===== src/rtl/ladybird_execute.sv =====
// Execute stage of the ladybird core: operand muxing, ALU, and a 2-entry
// in-order result buffer feeding writeback with valid/ready on both sides.

module ladybird_alu #(
   parameter int XLEN          = 32,
   parameter int SIMULATION    = 0,
   parameter int USE_FA_MODULE = 1
) (
   input  logic [2:0]      OPERATION,
   input  logic            ALTERNATE,
   input  logic [XLEN-1:0] SRC1,
   input  logic [XLEN-1:0] SRC2,
   output logic [XLEN-1:0] Q
);
   localparam int SHW = $clog2(XLEN);

   logic [XLEN-1:0]        src2_eff;
   logic [XLEN-1:0]        sum;
   logic [SHW-1:0]         shamt;
   logic signed [XLEN-1:0] sra_res;

   assign src2_eff = ALTERNATE ? ~SRC2 : SRC2;
   assign shamt    = SRC2[SHW-1:0];
   assign sra_res  = $signed(SRC1) >>> shamt;

   // Simulation builds use the behavioural adder for speed.
   generate
      if (USE_FA_MODULE != 0 && SIMULATION == 0) begin : g_ripple
         logic [XLEN-1:0] carry;
         assign carry[0] = ALTERNATE;
         for (genvar i = 0; i < XLEN; i++) begin : g_bit
            assign sum[i] = SRC1[i] ^ src2_eff[i] ^ carry[i];
            if (i < XLEN - 1) begin : g_carry
               assign carry[i+1] = (SRC1[i] & src2_eff[i]) | (carry[i] & (SRC1[i] ^ src2_eff[i]));
            end
         end
      end else begin : g_behav
         assign sum = SRC1 + src2_eff + {{(XLEN-1){1'b0}}, ALTERNATE};
      end
   endgenerate

   always_comb begin
      Q = '0;
      unique case (OPERATION)
         3'b000: Q = sum;
         3'b001: Q = SRC1 << shamt;
         3'b010: Q = {{(XLEN-1){1'b0}}, ($signed(SRC1) < $signed(SRC2))};
         3'b011: Q = {{(XLEN-1){1'b0}}, (SRC1 < SRC2)};
         3'b100: Q = SRC1 ^ SRC2;
         3'b101: Q = ALTERNATE ? $unsigned(sra_res) : (SRC1 >> shamt);
         3'b110: Q = SRC1 | SRC2;
         3'b111: Q = SRC1 & SRC2;
      endcase
   end
endmodule

module ladybird_execute #(
   parameter int SIMULATION    = 0,
   parameter int USE_FA_MODULE = 1,
   parameter int XLEN          = 32
) (
   input  logic            clk,
   input  logic            rst,
   input  logic            FLUSH,
   input  logic            I_VALID,
   output logic            I_READY,
   input  logic [2:0]      I_OPERATION,
   input  logic            I_ALTERNATE,
   input  logic [1:0]      I_SRC1_SEL,
   input  logic            I_SRC2_SEL,
   input  logic [XLEN-1:0] I_RS1,
   input  logic [XLEN-1:0] I_RS2,
   input  logic [XLEN-1:0] I_PC,
   input  logic [XLEN-1:0] I_IMM,
   input  logic [4:0]      I_RD,
   output logic            O_VALID,
   input  logic            O_READY,
   output logic [XLEN-1:0] O_RESULT,
   output logic [4:0]      O_RD,
   output logic            O_WE,
   output logic [31:0]     O_COUNT
);
   typedef enum logic [1:0] {EMPTY = 2'd0, ONE = 2'd1, FULL = 2'd2} state_e;

   state_e          state_q, state_d;
   logic [XLEN-1:0] res0_q, res0_d, res1_q, res1_d;
   logic [4:0]      rd0_q, rd0_d, rd1_q, rd1_d;
   logic            we0_q, we0_d, we1_q, we1_d;
   logic            i_ready_q, i_ready_d;
   logic            o_valid_q, o_valid_d;
   logic [31:0]     cnt_q, cnt_d;

   logic [XLEN-1:0] src1, src2, alu_q;
   logic            alu_alt, push, pop, we_new;

   always_comb begin
      unique case (I_SRC1_SEL)
         2'b00:   src1 = I_RS1;
         2'b01:   src1 = I_PC;
         default: src1 = '0;
      endcase
   end

   assign src2    = I_SRC2_SEL ? I_IMM : I_RS2;
   // Immediate adds never subtract; ALTERNATE stays live for srai.
   assign alu_alt = I_ALTERNATE & ~(I_SRC2_SEL & (I_OPERATION == 3'b000));

   ladybird_alu #(
      .XLEN          (XLEN),
      .SIMULATION    (SIMULATION),
      .USE_FA_MODULE (USE_FA_MODULE)
   ) u_alu (
      .OPERATION (I_OPERATION),
      .ALTERNATE (alu_alt),
      .SRC1      (src1),
      .SRC2      (src2),
      .Q         (alu_q)
   );

   assign push   = I_VALID & i_ready_q & ~FLUSH;
   assign pop    = o_valid_q & O_READY & ~FLUSH;
   assign we_new = (I_RD != 5'd0);

   always_comb begin
      state_d = state_q;
      res0_d  = res0_q;
      res1_d  = res1_q;
      rd0_d   = rd0_q;
      rd1_d   = rd1_q;
      we0_d   = we0_q;
      we1_d   = we1_q;
      cnt_d   = cnt_q + {31'd0, pop};
      unique case (state_q)
         EMPTY: if (push) begin
            res0_d  = alu_q;
            rd0_d   = I_RD;
            we0_d   = we_new;
            state_d = ONE;
         end
         ONE: begin
            if (push && pop) begin
               res0_d = alu_q;
               rd0_d  = I_RD;
               we0_d  = we_new;
            end else if (push) begin
               res1_d  = alu_q;
               rd1_d   = I_RD;
               we1_d   = we_new;
               state_d = FULL;
            end else if (pop) begin
               state_d = EMPTY;
            end
         end
         FULL: if (pop) begin
            res0_d  = res1_q;
            rd0_d   = rd1_q;
            we0_d   = we1_q;
            state_d = ONE;
         end
         default: state_d = EMPTY;
      endcase
      if (FLUSH) state_d = EMPTY;
      i_ready_d = (state_d != FULL);
      o_valid_d = (state_d != EMPTY);
   end

   always_ff @(posedge clk) begin
      if (rst) begin
         state_q   <= EMPTY;
         res0_q    <= '0;
         res1_q    <= '0;
         rd0_q     <= '0;
         rd1_q     <= '0;
         we0_q     <= 1'b0;
         we1_q     <= 1'b0;
         i_ready_q <= 1'b1;
         o_valid_q <= 1'b0;
         cnt_q     <= '0;
      end else begin
         state_q   <= state_d;
         res0_q    <= res0_d;
         res1_q    <= res1_d;
         rd0_q     <= rd0_d;
         rd1_q     <= rd1_d;
         we0_q     <= we0_d;
         we1_q     <= we1_d;
         i_ready_q <= i_ready_d;
         o_valid_q <= o_valid_d;
         cnt_q     <= cnt_d;
      end
   end

   assign I_READY  = i_ready_q;
   assign O_VALID  = o_valid_q;
   assign O_RESULT = res0_q;
   assign O_RD     = rd0_q;
   assign O_WE     = we0_q;
   assign O_COUNT  = cnt_q;
endmodule


===== config.mk =====
export PLATFORM = ihp-sg13g2
export DESIGN_NAME = ladybird_execute
export DESIGN_NICKNAME = d
export VERILOG_FILES = /design/src/rtl/ladybird_execute.sv
export SDC_FILE = /design/constraint.sdc
export NUM_CORES = 1
export LEC_CHECK = 0
export BUFFER_PORTS_ARGS = -buffer_cell sg13g2_buf_4
export CORE_MARGIN = 35
export CORE_UTILIZATION = 35
export DETAILED_ROUTE_END_ITERATION = 12
export PLACE_DENSITY = 0.55
export SLEW_MARGIN = 20
export SYNTH_ARGS = -nofsm -noshare
export SYNTH_HDL_FRONTEND = slang
export SYNTH_SLANG_ARGS = --single-unit
export TNS_END_PERCENT = 20

===== constraint.sdc =====
create_clock -name clk -period 11.13 [get_ports clk]
set_input_delay 3.339 -clock clk [delete_from_list [all_inputs] [get_ports clk]]
set_output_delay 3.339 -clock clk [all_outputs]
set_load 0.005 [all_outputs]

==> results of run 1 <==
worst max-delay path, stage by stage:
cell and delay [ns]:
buf_4 0.09, buf_1 0.16, inv_1 0.18, o21ai_1 0.32
buf_1 0.25, or4_1 0.15, o21ai_1 0.05, a221oi_1 0.25
nand4_1 0.29, a22oi_1 0.55, a221oi_1 0.21, a221oi_1 0.32
buf_1 0.25, a21oi_1 0.07, nor4_1 0.16, or2_1 0.12
a22oi_1 0.07, a221oi_1 0.14, mux2_1 0.22, and4_1 0.10
nor4_1 0.13
metrics by stage:
stage / std cells / setup slack, ns / cell area, um2 / total power, mW
finish: 2455 / 3.87 / 29600 / 1.35
CTS: 2455 / 3.96 / 29600 / 1.35
global route: 2455 / 3.53 / 29600 / 1.41
floorplan: 2276 / 4.95 / 26400 / 0.868
detailed placement: 2438 / 3.62 / 28800 / 1.01
global placement: 2438 / 3.72 / 28800 / 1.01
final cells by class:
cell class | instances | area [um2]
fillers | 4692 | 41800
multi-input cells | 1747 | 17700
flip-flops and latches | 112 | 5490
repair buffers | 432 | 4700
tie cells | 112 | 813
clock buffers | 17 | 749
inverters | 35 | 192
Yosys cell counts, types with 24 or more instances:
library cell and instances:
a21o_1 39, buf_1 221, mux2_1 91, inv_1 34, nand2_1 266, buf_2 27
a21oi_1 249, o21ai_1 222, and2_1 67, a22oi_1 55, xnor2_1 99, nand3_1 82
dfrbpq_1 112, nand2b_1 24, nor2_1 316, nor3_1 45, a221oi_1 43
final timing paths:
| kind | to | slack (ns) | cells past startpoint |
|---|---|---|---|
| max | O_RESULT[31] | 3.87 | 21 |
| min | O_RESULT[21] | 0.30 | 2 |
| max reg2reg | O_COUNT[31] | 7.99 | 18 |
| min reg2reg | O_RESULT[21] | 0.30 | 2 |
sequential cells by signal, indices dropped and copies added (netlist names):
signal / cells
res1_q: 32
we1_q: 1
O_COUNT: 32
rd1_q: 5
O_VALID: 1
O_RD: 5
I_READY: 1
O_WE: 1
O_RESULT: 32
state_q: 2
power groups by stage:
stage | Clock (mW) | Sequential, mW | Combinational (mW)
5_1_grt | 0.354 | 0.560 | 0.500
2_1_floorplan | 0 | 0.564 | 0.304
3_3_place_gp | 0 | 0.565 | 0.448
3_5_place_dp | 0 | 0.565 | 0.449
4_1_cts | 0.338 | 0.560 | 0.451
6_report | 0.331 | 0.560 | 0.459
kinds of logic after synthesis:
family          Yosys count  synth area share [%]
simple gates            903                  28.9
compound gates          610                  23.5
buf+inv                 305                  9.45
xor+xnor                121                  6.87
mux                     113                  9.74
flops                   112                  21.5
other cells               1                0.0284
routing by layer:
layer | vias up | GRT usage (%) | wire length (um) | part of all wire (%)
Metal1 | 7985 | - | - | -
Metal2 | 7526 | 19.6 | 37000 | 46
Metal3 | 587 | 15.6 | 39300 | 49
Metal4 | 9 | 0.244 | 4150 | 5.2
Metal5 | - | 0 | 87 | 0.11
==> flow_metrics.env, run 1 <==
export IMPL_io_pin_count=217
export IMPL_yosys_area_top_type_share_pct=21.5
export IMPL_swShare_pct=29.7
export IMPL_clk_pin_slew_worst_paths_ns=0.03
export IMPL_holdCritStartpoint="O_RESULT[21]"
export IMPL_internal_power_uw=946
export IMPL_mostFrequentLayoutCell="nor2_1"
export IMPL_holdWs_ns=0.296
export IMPL_syn_mean_instance_area_um2=11.8
export IMPL_clk_latency_ns=0.30
export IMPL_ys_top_cells_by_area="dfrbpq_1 21%, nor2_1 9.0%, a21oi_1 8.8%, o21ai_1 7.9%, nand2_1 7.6%"
export IMPL_final_setup_viol_count=0
export IMPL_synthFlopType="dfrbpq_1"
export IMPL_grt_max_degree=17
export IMPL_hold_violations=0
export IMPL_numCtsBuffers=17
export IMPL_synthCells=2165
export IMPL_gp_congestion=0.607
export IMPL_slew_violations=0
export IMPL_postCtsSetupRepairBufs=0
export IMPL_skew_ns=0.00740
export IMPL_drive_above_1_share_pct=9.90
export IMPL_maxCapViolCount=0
export IMPL_yosys_warnings=1
export IMPL_chipWidth_um=340
export IMPL_io_buffers=216
export IMPL_powerDensity_mw_per_mm2=45.6
export IMPL_nets=2602
export IMPL_cts_hold_buf=0
export IMPL_synth_area_mm2=0.0256
export IMPL_ys_types=36
export IMPL_num_vias=16107
export IMPL_tns_ns=0
export IMPL_seqPwrFrac_pct=41.5
export IMPL_final_cell_mix="316 x nor2_1, 266 x nand2_1, 249 x a21oi_1"
export IMPL_gr_total_overflow=0
export IMPL_status="complete, but fails checks"
export IMPL_arrival_ns=7.42
export IMPL_worstMarginPinSlew_ns=0.842
export IMPL_routed_via_density=6.56
export IMPL_slew_headroom_pct=66.4
export IMPL_seq_area_frac_synth_pct=21.5
export IMPL_remaining_drc_errors=0
export IMPL_yosysTopAreaCell="dfrbpq_1"
export IMPL_p_leak_nw=2720
export IMPL_comb_power_share_pct=34.0
export IMPL_hold_class="flop to flop"
export IMPL_initial_core_util_pct=35.8
export IMPL_placementRows=70
export IMPL_post_drt_wl_per_cell_um=32.8
export IMPL_coreArea_mm2=0.0714
export IMPL_antenna_found_initial=0
export IMPL_drt_iter0_markers=1144
export IMPL_min_period_ns=7.26
export IMPL_cp_required_ns=11.29
export IMPL_pwr_share_clk_pct=24.5
export IMPL_grt_pass1_wl_um=118000
export IMPL_dr_pass1_iters=5
export IMPL_setup_worst_path_start="I_SRC2_SEL"
export IMPL_hpwlAfterDp_um=69400
export IMPL_cts_resized=0
export IMPL_start_kind="input port"
export IMPL_ys_ff_latch=112
export IMPL_die_area_mm2=0.116
export IMPL_grtUsageTotal_pct=8.77
export IMPL_fanout_violations=1
export IMPL_cts_tree="done"
export IMPL_wl_um=80600
export IMPL_endpoint_kind="flop"
export IMPL_antenna_cells=0
export IMPL_clock_sinks=112
export IMPL_max_freq_mhz=138
export IMPL_grt_pass1_vias=15971
export IMPL_fin_crit_sh_pct=65.2
export IMPL_violations="max-fanout violations"
export IMPL_n_tap_cell=0
export IMPL_post_route_util_pct=41.5
export IMPL_p_sw_uw=401
export IMPL_antenna_left=0
export IMPL_chipHeight_um=340
export IMPL_peakVddDrop_uv=1640
export IMPL_cts_root_buf="buf_8"
export IMPL_crit_reg2reg_launch="O_VALID"
export IMPL_area_delta_synth_final_pct=15.8
export IMPL_clockBufferDepth=2
export IMPL_htree_levels=4
export IMPL_crit_type="input port to flop"
export IMPL_critPathMaxFanout=8
export IMPL_rsz0062_at_grt="false"
No activity file was read; power rests on OpenSTA's default activity.
==> run 2: changes to the inputs <==
- ABC_AREA: unset -> 1
- PLACE_DENSITY: 0.55 -> 0.58
- clock period: 11.13 -> 6.4 ns (I/O delays scaled with it)
==> run 2 against run 1 <==
  * The run still ends with max-fanout violations unresolved
  * Cell count is 2.5% lower
  * Non-clock buffer count shrank 36
  * Cell area decreased by 9.0%
  * Critical path depth grew 47
  * Synthesized cell count is 5.8% lower
  * Setup slack got worse by 3.4 ns
  * Worst hold slack worse by 0.0027 ns
  * Die area decreased by 10%
  * First-iteration DRC count is 15% lower
  * Combinational power rose by 35%
  * Highest routed layer unchanged
==> flow_metrics.env, run 2 <==
export IMPL_start_kind="input port"
export IMPL_final_area_mm2=0.0269
export IMPL_chipWidth_um=323
export IMPL_chipHeight_um=323
export IMPL_synthCells=2040
export IMPL_nets=2541
export IMPL_cpMostUsedCell="nand2_2"
export IMPL_status="complete, but fails checks"
export IMPL_final_cell_mix="310 x nand2_1, 284 x o21ai_1, 219 x nor2_1"
export IMPL_synth_mux_area_share_pct=1.22
export IMPL_wl_um=71700
export IMPL_htree_levels=4
export IMPL_drive_above_1_share_pct=13.0
export IMPL_crit_slowest_cell="buf_1"
export IMPL_yosysTopAreaCell="dfrbpq_1"
export IMPL_dr_pass1_iters=4
export IMPL_seq_area_frac_synth_pct=24.6
export IMPL_cp_required_ns=6.58
export IMPL_fin_crit_sh_pct=92.5
export IMPL_clk_latency_ns=0.30
export IMPL_grtUsageTotal_pct=8.72
export IMPL_yosys_area_top_type_share_pct=24.6
export IMPL_coreArea_mm2=0.0630
export IMPL_ys_ff_latch=112
export IMPL_grt_pass1_wl_um=103000
export IMPL_cts_hold_buf=0
export IMPL_area_delta_synth_final_pct=20.6
export IMPL_critPathMaxFanout=8
export IMPL_synth_xor_area_share_pct=4.62
export IMPL_gp_congestion=0.578
export IMPL_postCtsSetupRepairBufs=0
export IMPL_hold_class="flop to flop"
export IMPL_clockBufferDepth=2
export IMPL_io_buffers=216
export IMPL_cts_tree="done"
export IMPL_post_route_util_pct=42.7
export IMPL_clk_pin_slew_worst_paths_ns=0.03
export IMPL_yosys_warnings=1
export IMPL_final_setup_viol_count=0
export IMPL_num_vias=14594
export IMPL_peakVddDrop_uv=1530
export IMPL_grt_max_degree=17
export IMPL_skew_ns=0.00483
export IMPL_slew_violations=0
export IMPL_ys_top_cells_by_area="dfrbpq_1 25%, o21ai_1 12%, nand2_1 10%, nor2_1 7.1%, a21oi_1 6.8%"
export IMPL_hold_path_depth=2
export IMPL_p_leak_nw=2350
export IMPL_endpoint_kind="flop"
export IMPL_mostFrequentLayoutCell="nand2_1"
export IMPL_synth_compound_area_share_pct=25.5
export IMPL_cts_resized=0
export IMPL_routed_via_density=6.10
export IMPL_clock_sinks=112
export IMPL_crit_type="input port to flop"
export IMPL_hold_violations=0
export IMPL_yosysMostFrequentCell="nand2_1"
export IMPL_slew_headroom_pct=68.5
export IMPL_antenna_left=0
export IMPL_violations="max-fanout violations"
export IMPL_dpl_worst_slack_ns=0.207
export IMPL_drt_iter0_markers=973
export IMPL_synth_area_mm2=0.0223
export IMPL_tns_ns=0
export IMPL_synth_comb_area_leader="simple AND/OR/NAND/NOR gates"
export IMPL_gr_total_overflow=0
export IMPL_antenna_cells=0
export IMPL_n_tap_cell=0
export IMPL_arrival_ns=6.10
export IMPL_r2r_cells=66
export IMPL_hpwlAfterDp_um=62700
export IMPL_io_pin_count=217
export IMPL_rsz0062_at_grt="false"
export IMPL_synthFlopType="dfrbpq_1"
export IMPL_dp_cells=2377
export IMPL_fanout_violations=1
export IMPL_post_drt_wl_per_cell_um=29.9
export IMPL_max_freq_mhz=169
export IMPL_stdcell_count=2394
export IMPL_yosys_area_share_simple_pct=32.8
export IMPL_syn_mean_instance_area_um2=10.9
export IMPL_min_period_ns=5.92
export IMPL_antenna_found_initial=0
export IMPL_cts_root_buf="buf_8"
export IMPL_maxCapViolCount=0
export IMPL_ys_types=32
export IMPL_initial_core_util_pct=35.4
export IMPL_grt_pass1_vias=14081
export IMPL_remaining_drc_errors=0
export IMPL_worstMarginPinSlew_ns=0.789
export IMPL_powerDensity_mw_per_mm2=80.5
export IMPL_netlist_top_cells_count="310 x nand2_1, 284 x o21ai_1, 219 x nor2_1"
export IMPL_numCtsBuffers=17
export IMPL_die_area_mm2=0.104
export IMPL_fin_ws_ns=0.479
export IMPL_placementRows=66
export IMPL_placed_cell_area_mm2=0.0262
export IMPL_cpPeakStageDelay_ns=0.22
[run 2: changes by cell type in the layout (fill, tap and decap cells not counted), moves of 62 or more]
| cell | delta |
|---|---|
| nor2_1 | -97 |
| a21oi_1 | -81 |
| nand2b_1 | +71 |
| inv_1 | +151 |
| mux2_1 | -76 |
| o21ai_1 | +62 |
[run 2: critical path: cells and delay by family]
family,cells,cell delay [ns]
AND/OR/NAND/NOR,60,3.20
AO/OA/AOI/OAI,3,0.38
XOR/XNOR,1,0.17
buffers and inverters,4,0.44
[run 2: final timing paths]
check,endpoint,slack [ns],startpoint
worst max-delay path,O_RESULT[31],0.48,I_SRC1_SEL[1]
worst min-delay path,we1_q,0.29,we1_q
worst max register to register,O_COUNT[31],2.40,O_VALID
worst min register to register,we1_q,0.29,we1_q
[run 2: layer usage]
metal   track usage (%)  up-vias  wire length, um
Metal1                -     7400                -
Metal2             20.8     6614            34700
Metal3             14.1      565            32100
Metal4            0.633       15             4840
Metal5                0        -               63
[run 2: power breakdown]
group	internal [mW]	switching [mW]	total (mW)
logic	0.226	0.392	0.618
registers	0.967	0.00572	0.973
clock network	0.374	0.199	0.576
[run 2: area by class of cell]
cell class	instances	area, um2
sequential	112	5490
multi-input combinational	1558	14300
timing repair buffer	396	4440
inverter	199	1110
clock buffer	17	749
fill	4192	36100
tie	112	813
[run 2: stage by stage]
stage	hold WS, ns	power (mW)
floorplan	0.269	1.38
global placement	0.281	1.58
detailed placement	0.288	1.59
CTS	0.297	2.17
global route	0.312	2.26
finish	0.293	2.17
[run 2: cells by family after synthesis]
family	Yosys count
XOR/XNOR	71
flip-flops	112
other	1
AND/OR/NAND/NOR	890
buffers and inverters	369
AO/OA/AOI/OAI	582
multiplexers	15
==> run 3: changes to the inputs <==
- CORE_UTILIZATION: 35 -> 55
- CTS_BUF_LIST: unset -> sg13g2_buf_8
- PLACE_DENSITY: 0.58 -> 0.83
==> run 3 against run 2 <==
  * The run still ends with max-fanout violations unresolved
  * Cell count shrank 0.42%
  * Wire length decreased by 8.9%
  * Sequential power barely moved
  * Count of clock-buffer cells in the layout unchanged
  * Non-clock buffer count shrank 10
  * Highest routed layer unchanged
  * Clock power shrank 38%
  * Largest cell class unchanged
  * Via count up 2.1%
==> flow_metrics.env, run 3 (same netlist as run 2, synthesis figures left out) <==
export IMPL_nets=2531
export IMPL_placementRows=52
export IMPL_area_delta_synth_final_pct=18.8
export IMPL_crit_slowest_cell="a22oi_1"
export IMPL_chipHeight_um=271
export IMPL_critPathMaxFanout=6
export IMPL_slew_headroom_pct=82.2
export IMPL_cpMostUsedCell="nand2_2"
export IMPL_antenna_found_initial=0
export IMPL_endpoint_kind="flop"
export IMPL_worstMarginPinSlew_ns=0.447
export IMPL_drive_above_1_share_pct=13.3
export IMPL_seqPwrFrac_pct=50.1
export IMPL_num_vias=14895
export IMPL_antenna_cells=0
export IMPL_peakVddDrop_uv=3290
export IMPL_grt_pass1_wl_um=97300
export IMPL_clock_sinks=112
export IMPL_gp_congestion=0.617
export IMPL_comb_power_share_pct=31.4
export IMPL_final_area_mm2=0.0265
export IMPL_hold_violations=0
export IMPL_stdcell_count=2384
export IMPL_swShare_pct=28.5
export IMPL_dpl_worst_slack_ns=0.172
export IMPL_rsz0062_at_grt="false"
export IMPL_grtUsageTotal_pct=11.3
export IMPL_dp_cells=2366
export IMPL_placed_cell_area_mm2=0.0261
export IMPL_routed_via_density=6.25
export IMPL_n_tap_cell=0
export IMPL_cts_hold_buf=0
export IMPL_pwr_share_clk_pct=18.5
export IMPL_initial_core_util_pct=56.5
export IMPL_antenna_left=0
export IMPL_drt_iter0_markers=1264
export IMPL_crit_type="input port to flop"
export IMPL_clk_latency_ns=0.24
export IMPL_skew_ns=0.0119
export IMPL_die_area_mm2=0.0737
export IMPL_grt_pass1_vias=14254
export IMPL_numCtsBuffers=17
export IMPL_cts_tree="done"
export IMPL_gr_total_overflow=0
export IMPL_io_buffers=216
export IMPL_dr_pass1_iters=5
export IMPL_fin_crit_sh_pct=94.5
export IMPL_cpPeakStageDelay_ns=0.26
export IMPL_final_cell_mix="310 x nand2_1, 284 x o21ai_1, 218 x nor2_1"
export IMPL_mostFrequentLayoutCell="nand2_1"
export IMPL_fin_ws_ns=0.352
export IMPL_post_drt_wl_per_cell_um=27.4
export IMPL_p_sw_uw=553
export IMPL_cp_required_ns=6.51
export IMPL_htree_levels=4
export IMPL_clk_pin_slew_worst_paths_ns=0.03
export IMPL_start_kind="input port"
export IMPL_post_route_util_pct=67.1
export IMPL_p_leak_nw=933
export IMPL_slew_violations=0
export IMPL_maxCapViolCount=0
export IMPL_fanout_violations=1
export IMPL_hpwlAfterDp_um=56400
export IMPL_max_freq_mhz=165
export IMPL_io_pin_count=217
export IMPL_clockBufferDepth=2
export IMPL_final_setup_viol_count=0
export IMPL_coreArea_mm2=0.0395
export IMPL_chipWidth_um=271
export IMPL_status="complete, but fails checks"
export IMPL_violations="max-fanout violations"
export IMPL_tns_ns=0
export IMPL_grt_max_degree=17
export IMPL_internal_power_mw=1.38
export IMPL_hold_class="flop to flop"
export IMPL_arrival_ns=6.16
export IMPL_min_period_ns=6.05
export IMPL_cts_root_buf="buf_8"
export IMPL_powerDensity_mw_per_mm2=73.1
export IMPL_remaining_drc_errors=0
export IMPL_wl_um=65300
## run 3: changes by cell type in the layout (fill, tap and decap cells not counted), sizes merged
cell  delta
buf     -10
## run 3: final cells by class
type                            count  area [um2]
Multi-Input combinational cell   1558       14300
Fill cell                        2231       13000
Sequential cell                   112        5490
Timing Repair Buffer              386        4380
Inverter                          199        1110
Tie cell                          112         813
Clock buffer                       17         401
## run 3: worst paths after layout
check | startpoint | endpoint | slack [ns] | depth (start not counted)
hold / removal | rd1_q[0] | rd1_q[0] | 0.29 | 2
setup reg to reg | O_VALID | O_COUNT[31] | 2.31 | 66
setup / recovery | I_SRC1_SEL[1] | O_RESULT[31] | 0.35 | 69
hold reg to reg | rd1_q[0] | rd1_q[0] | 0.29 | 2
## run 3: timing repair
item / in CTS / in global routing
endpoints found under the setup margin: 0 / 3
gates resized for setup: 0 / 5
setup buffers: 0 / 1
## run 3: through the flow
stage | power [mW] | hold WS (ns)
floorplan | 1.38 | 0.269
global placement | 1.56 | 0.280
detailed placement | 1.57 | 0.284
CTS | 1.93 | 0.294
global route | 2.02 | 0.302
finish | 1.94 | 0.291
## run 3: power groups by stage
stage | Clock [mW] | Combinational (mW) | Sequential [mW]
floorplan | 0 | 0.402 | 0.980
global placement | 0 | 0.577 | 0.981
detailed placement | 0 | 0.587 | 0.981
CTS | 0.369 | 0.590 | 0.971
global route | 0.389 | 0.660 | 0.972
finish | 0.358 | 0.609 | 0.972
## run 3: critical path: cells and delay by family
| kind | cells | cell delay (ns) |
|---|---|---|
| buffers and inverters | 3 | 0.19 |
| AND/OR/NAND/NOR | 62 | 3.48 |
| AO/OA/AOI/OAI | 4 | 0.59 |
## run 3: per-layer routing
| layer | vias up | track usage (%) | routed length [um] |
|---|---|---|---|
| Metal3 | 846 | 18.8 | 30100 |
| Metal5 | - | 0.121 | 360 |
| Metal2 | 6620 | 25.9 | 29000 |
| Metal1 | 7396 | - | - |
| Metal4 | 33 | 1.14 | 5840 |
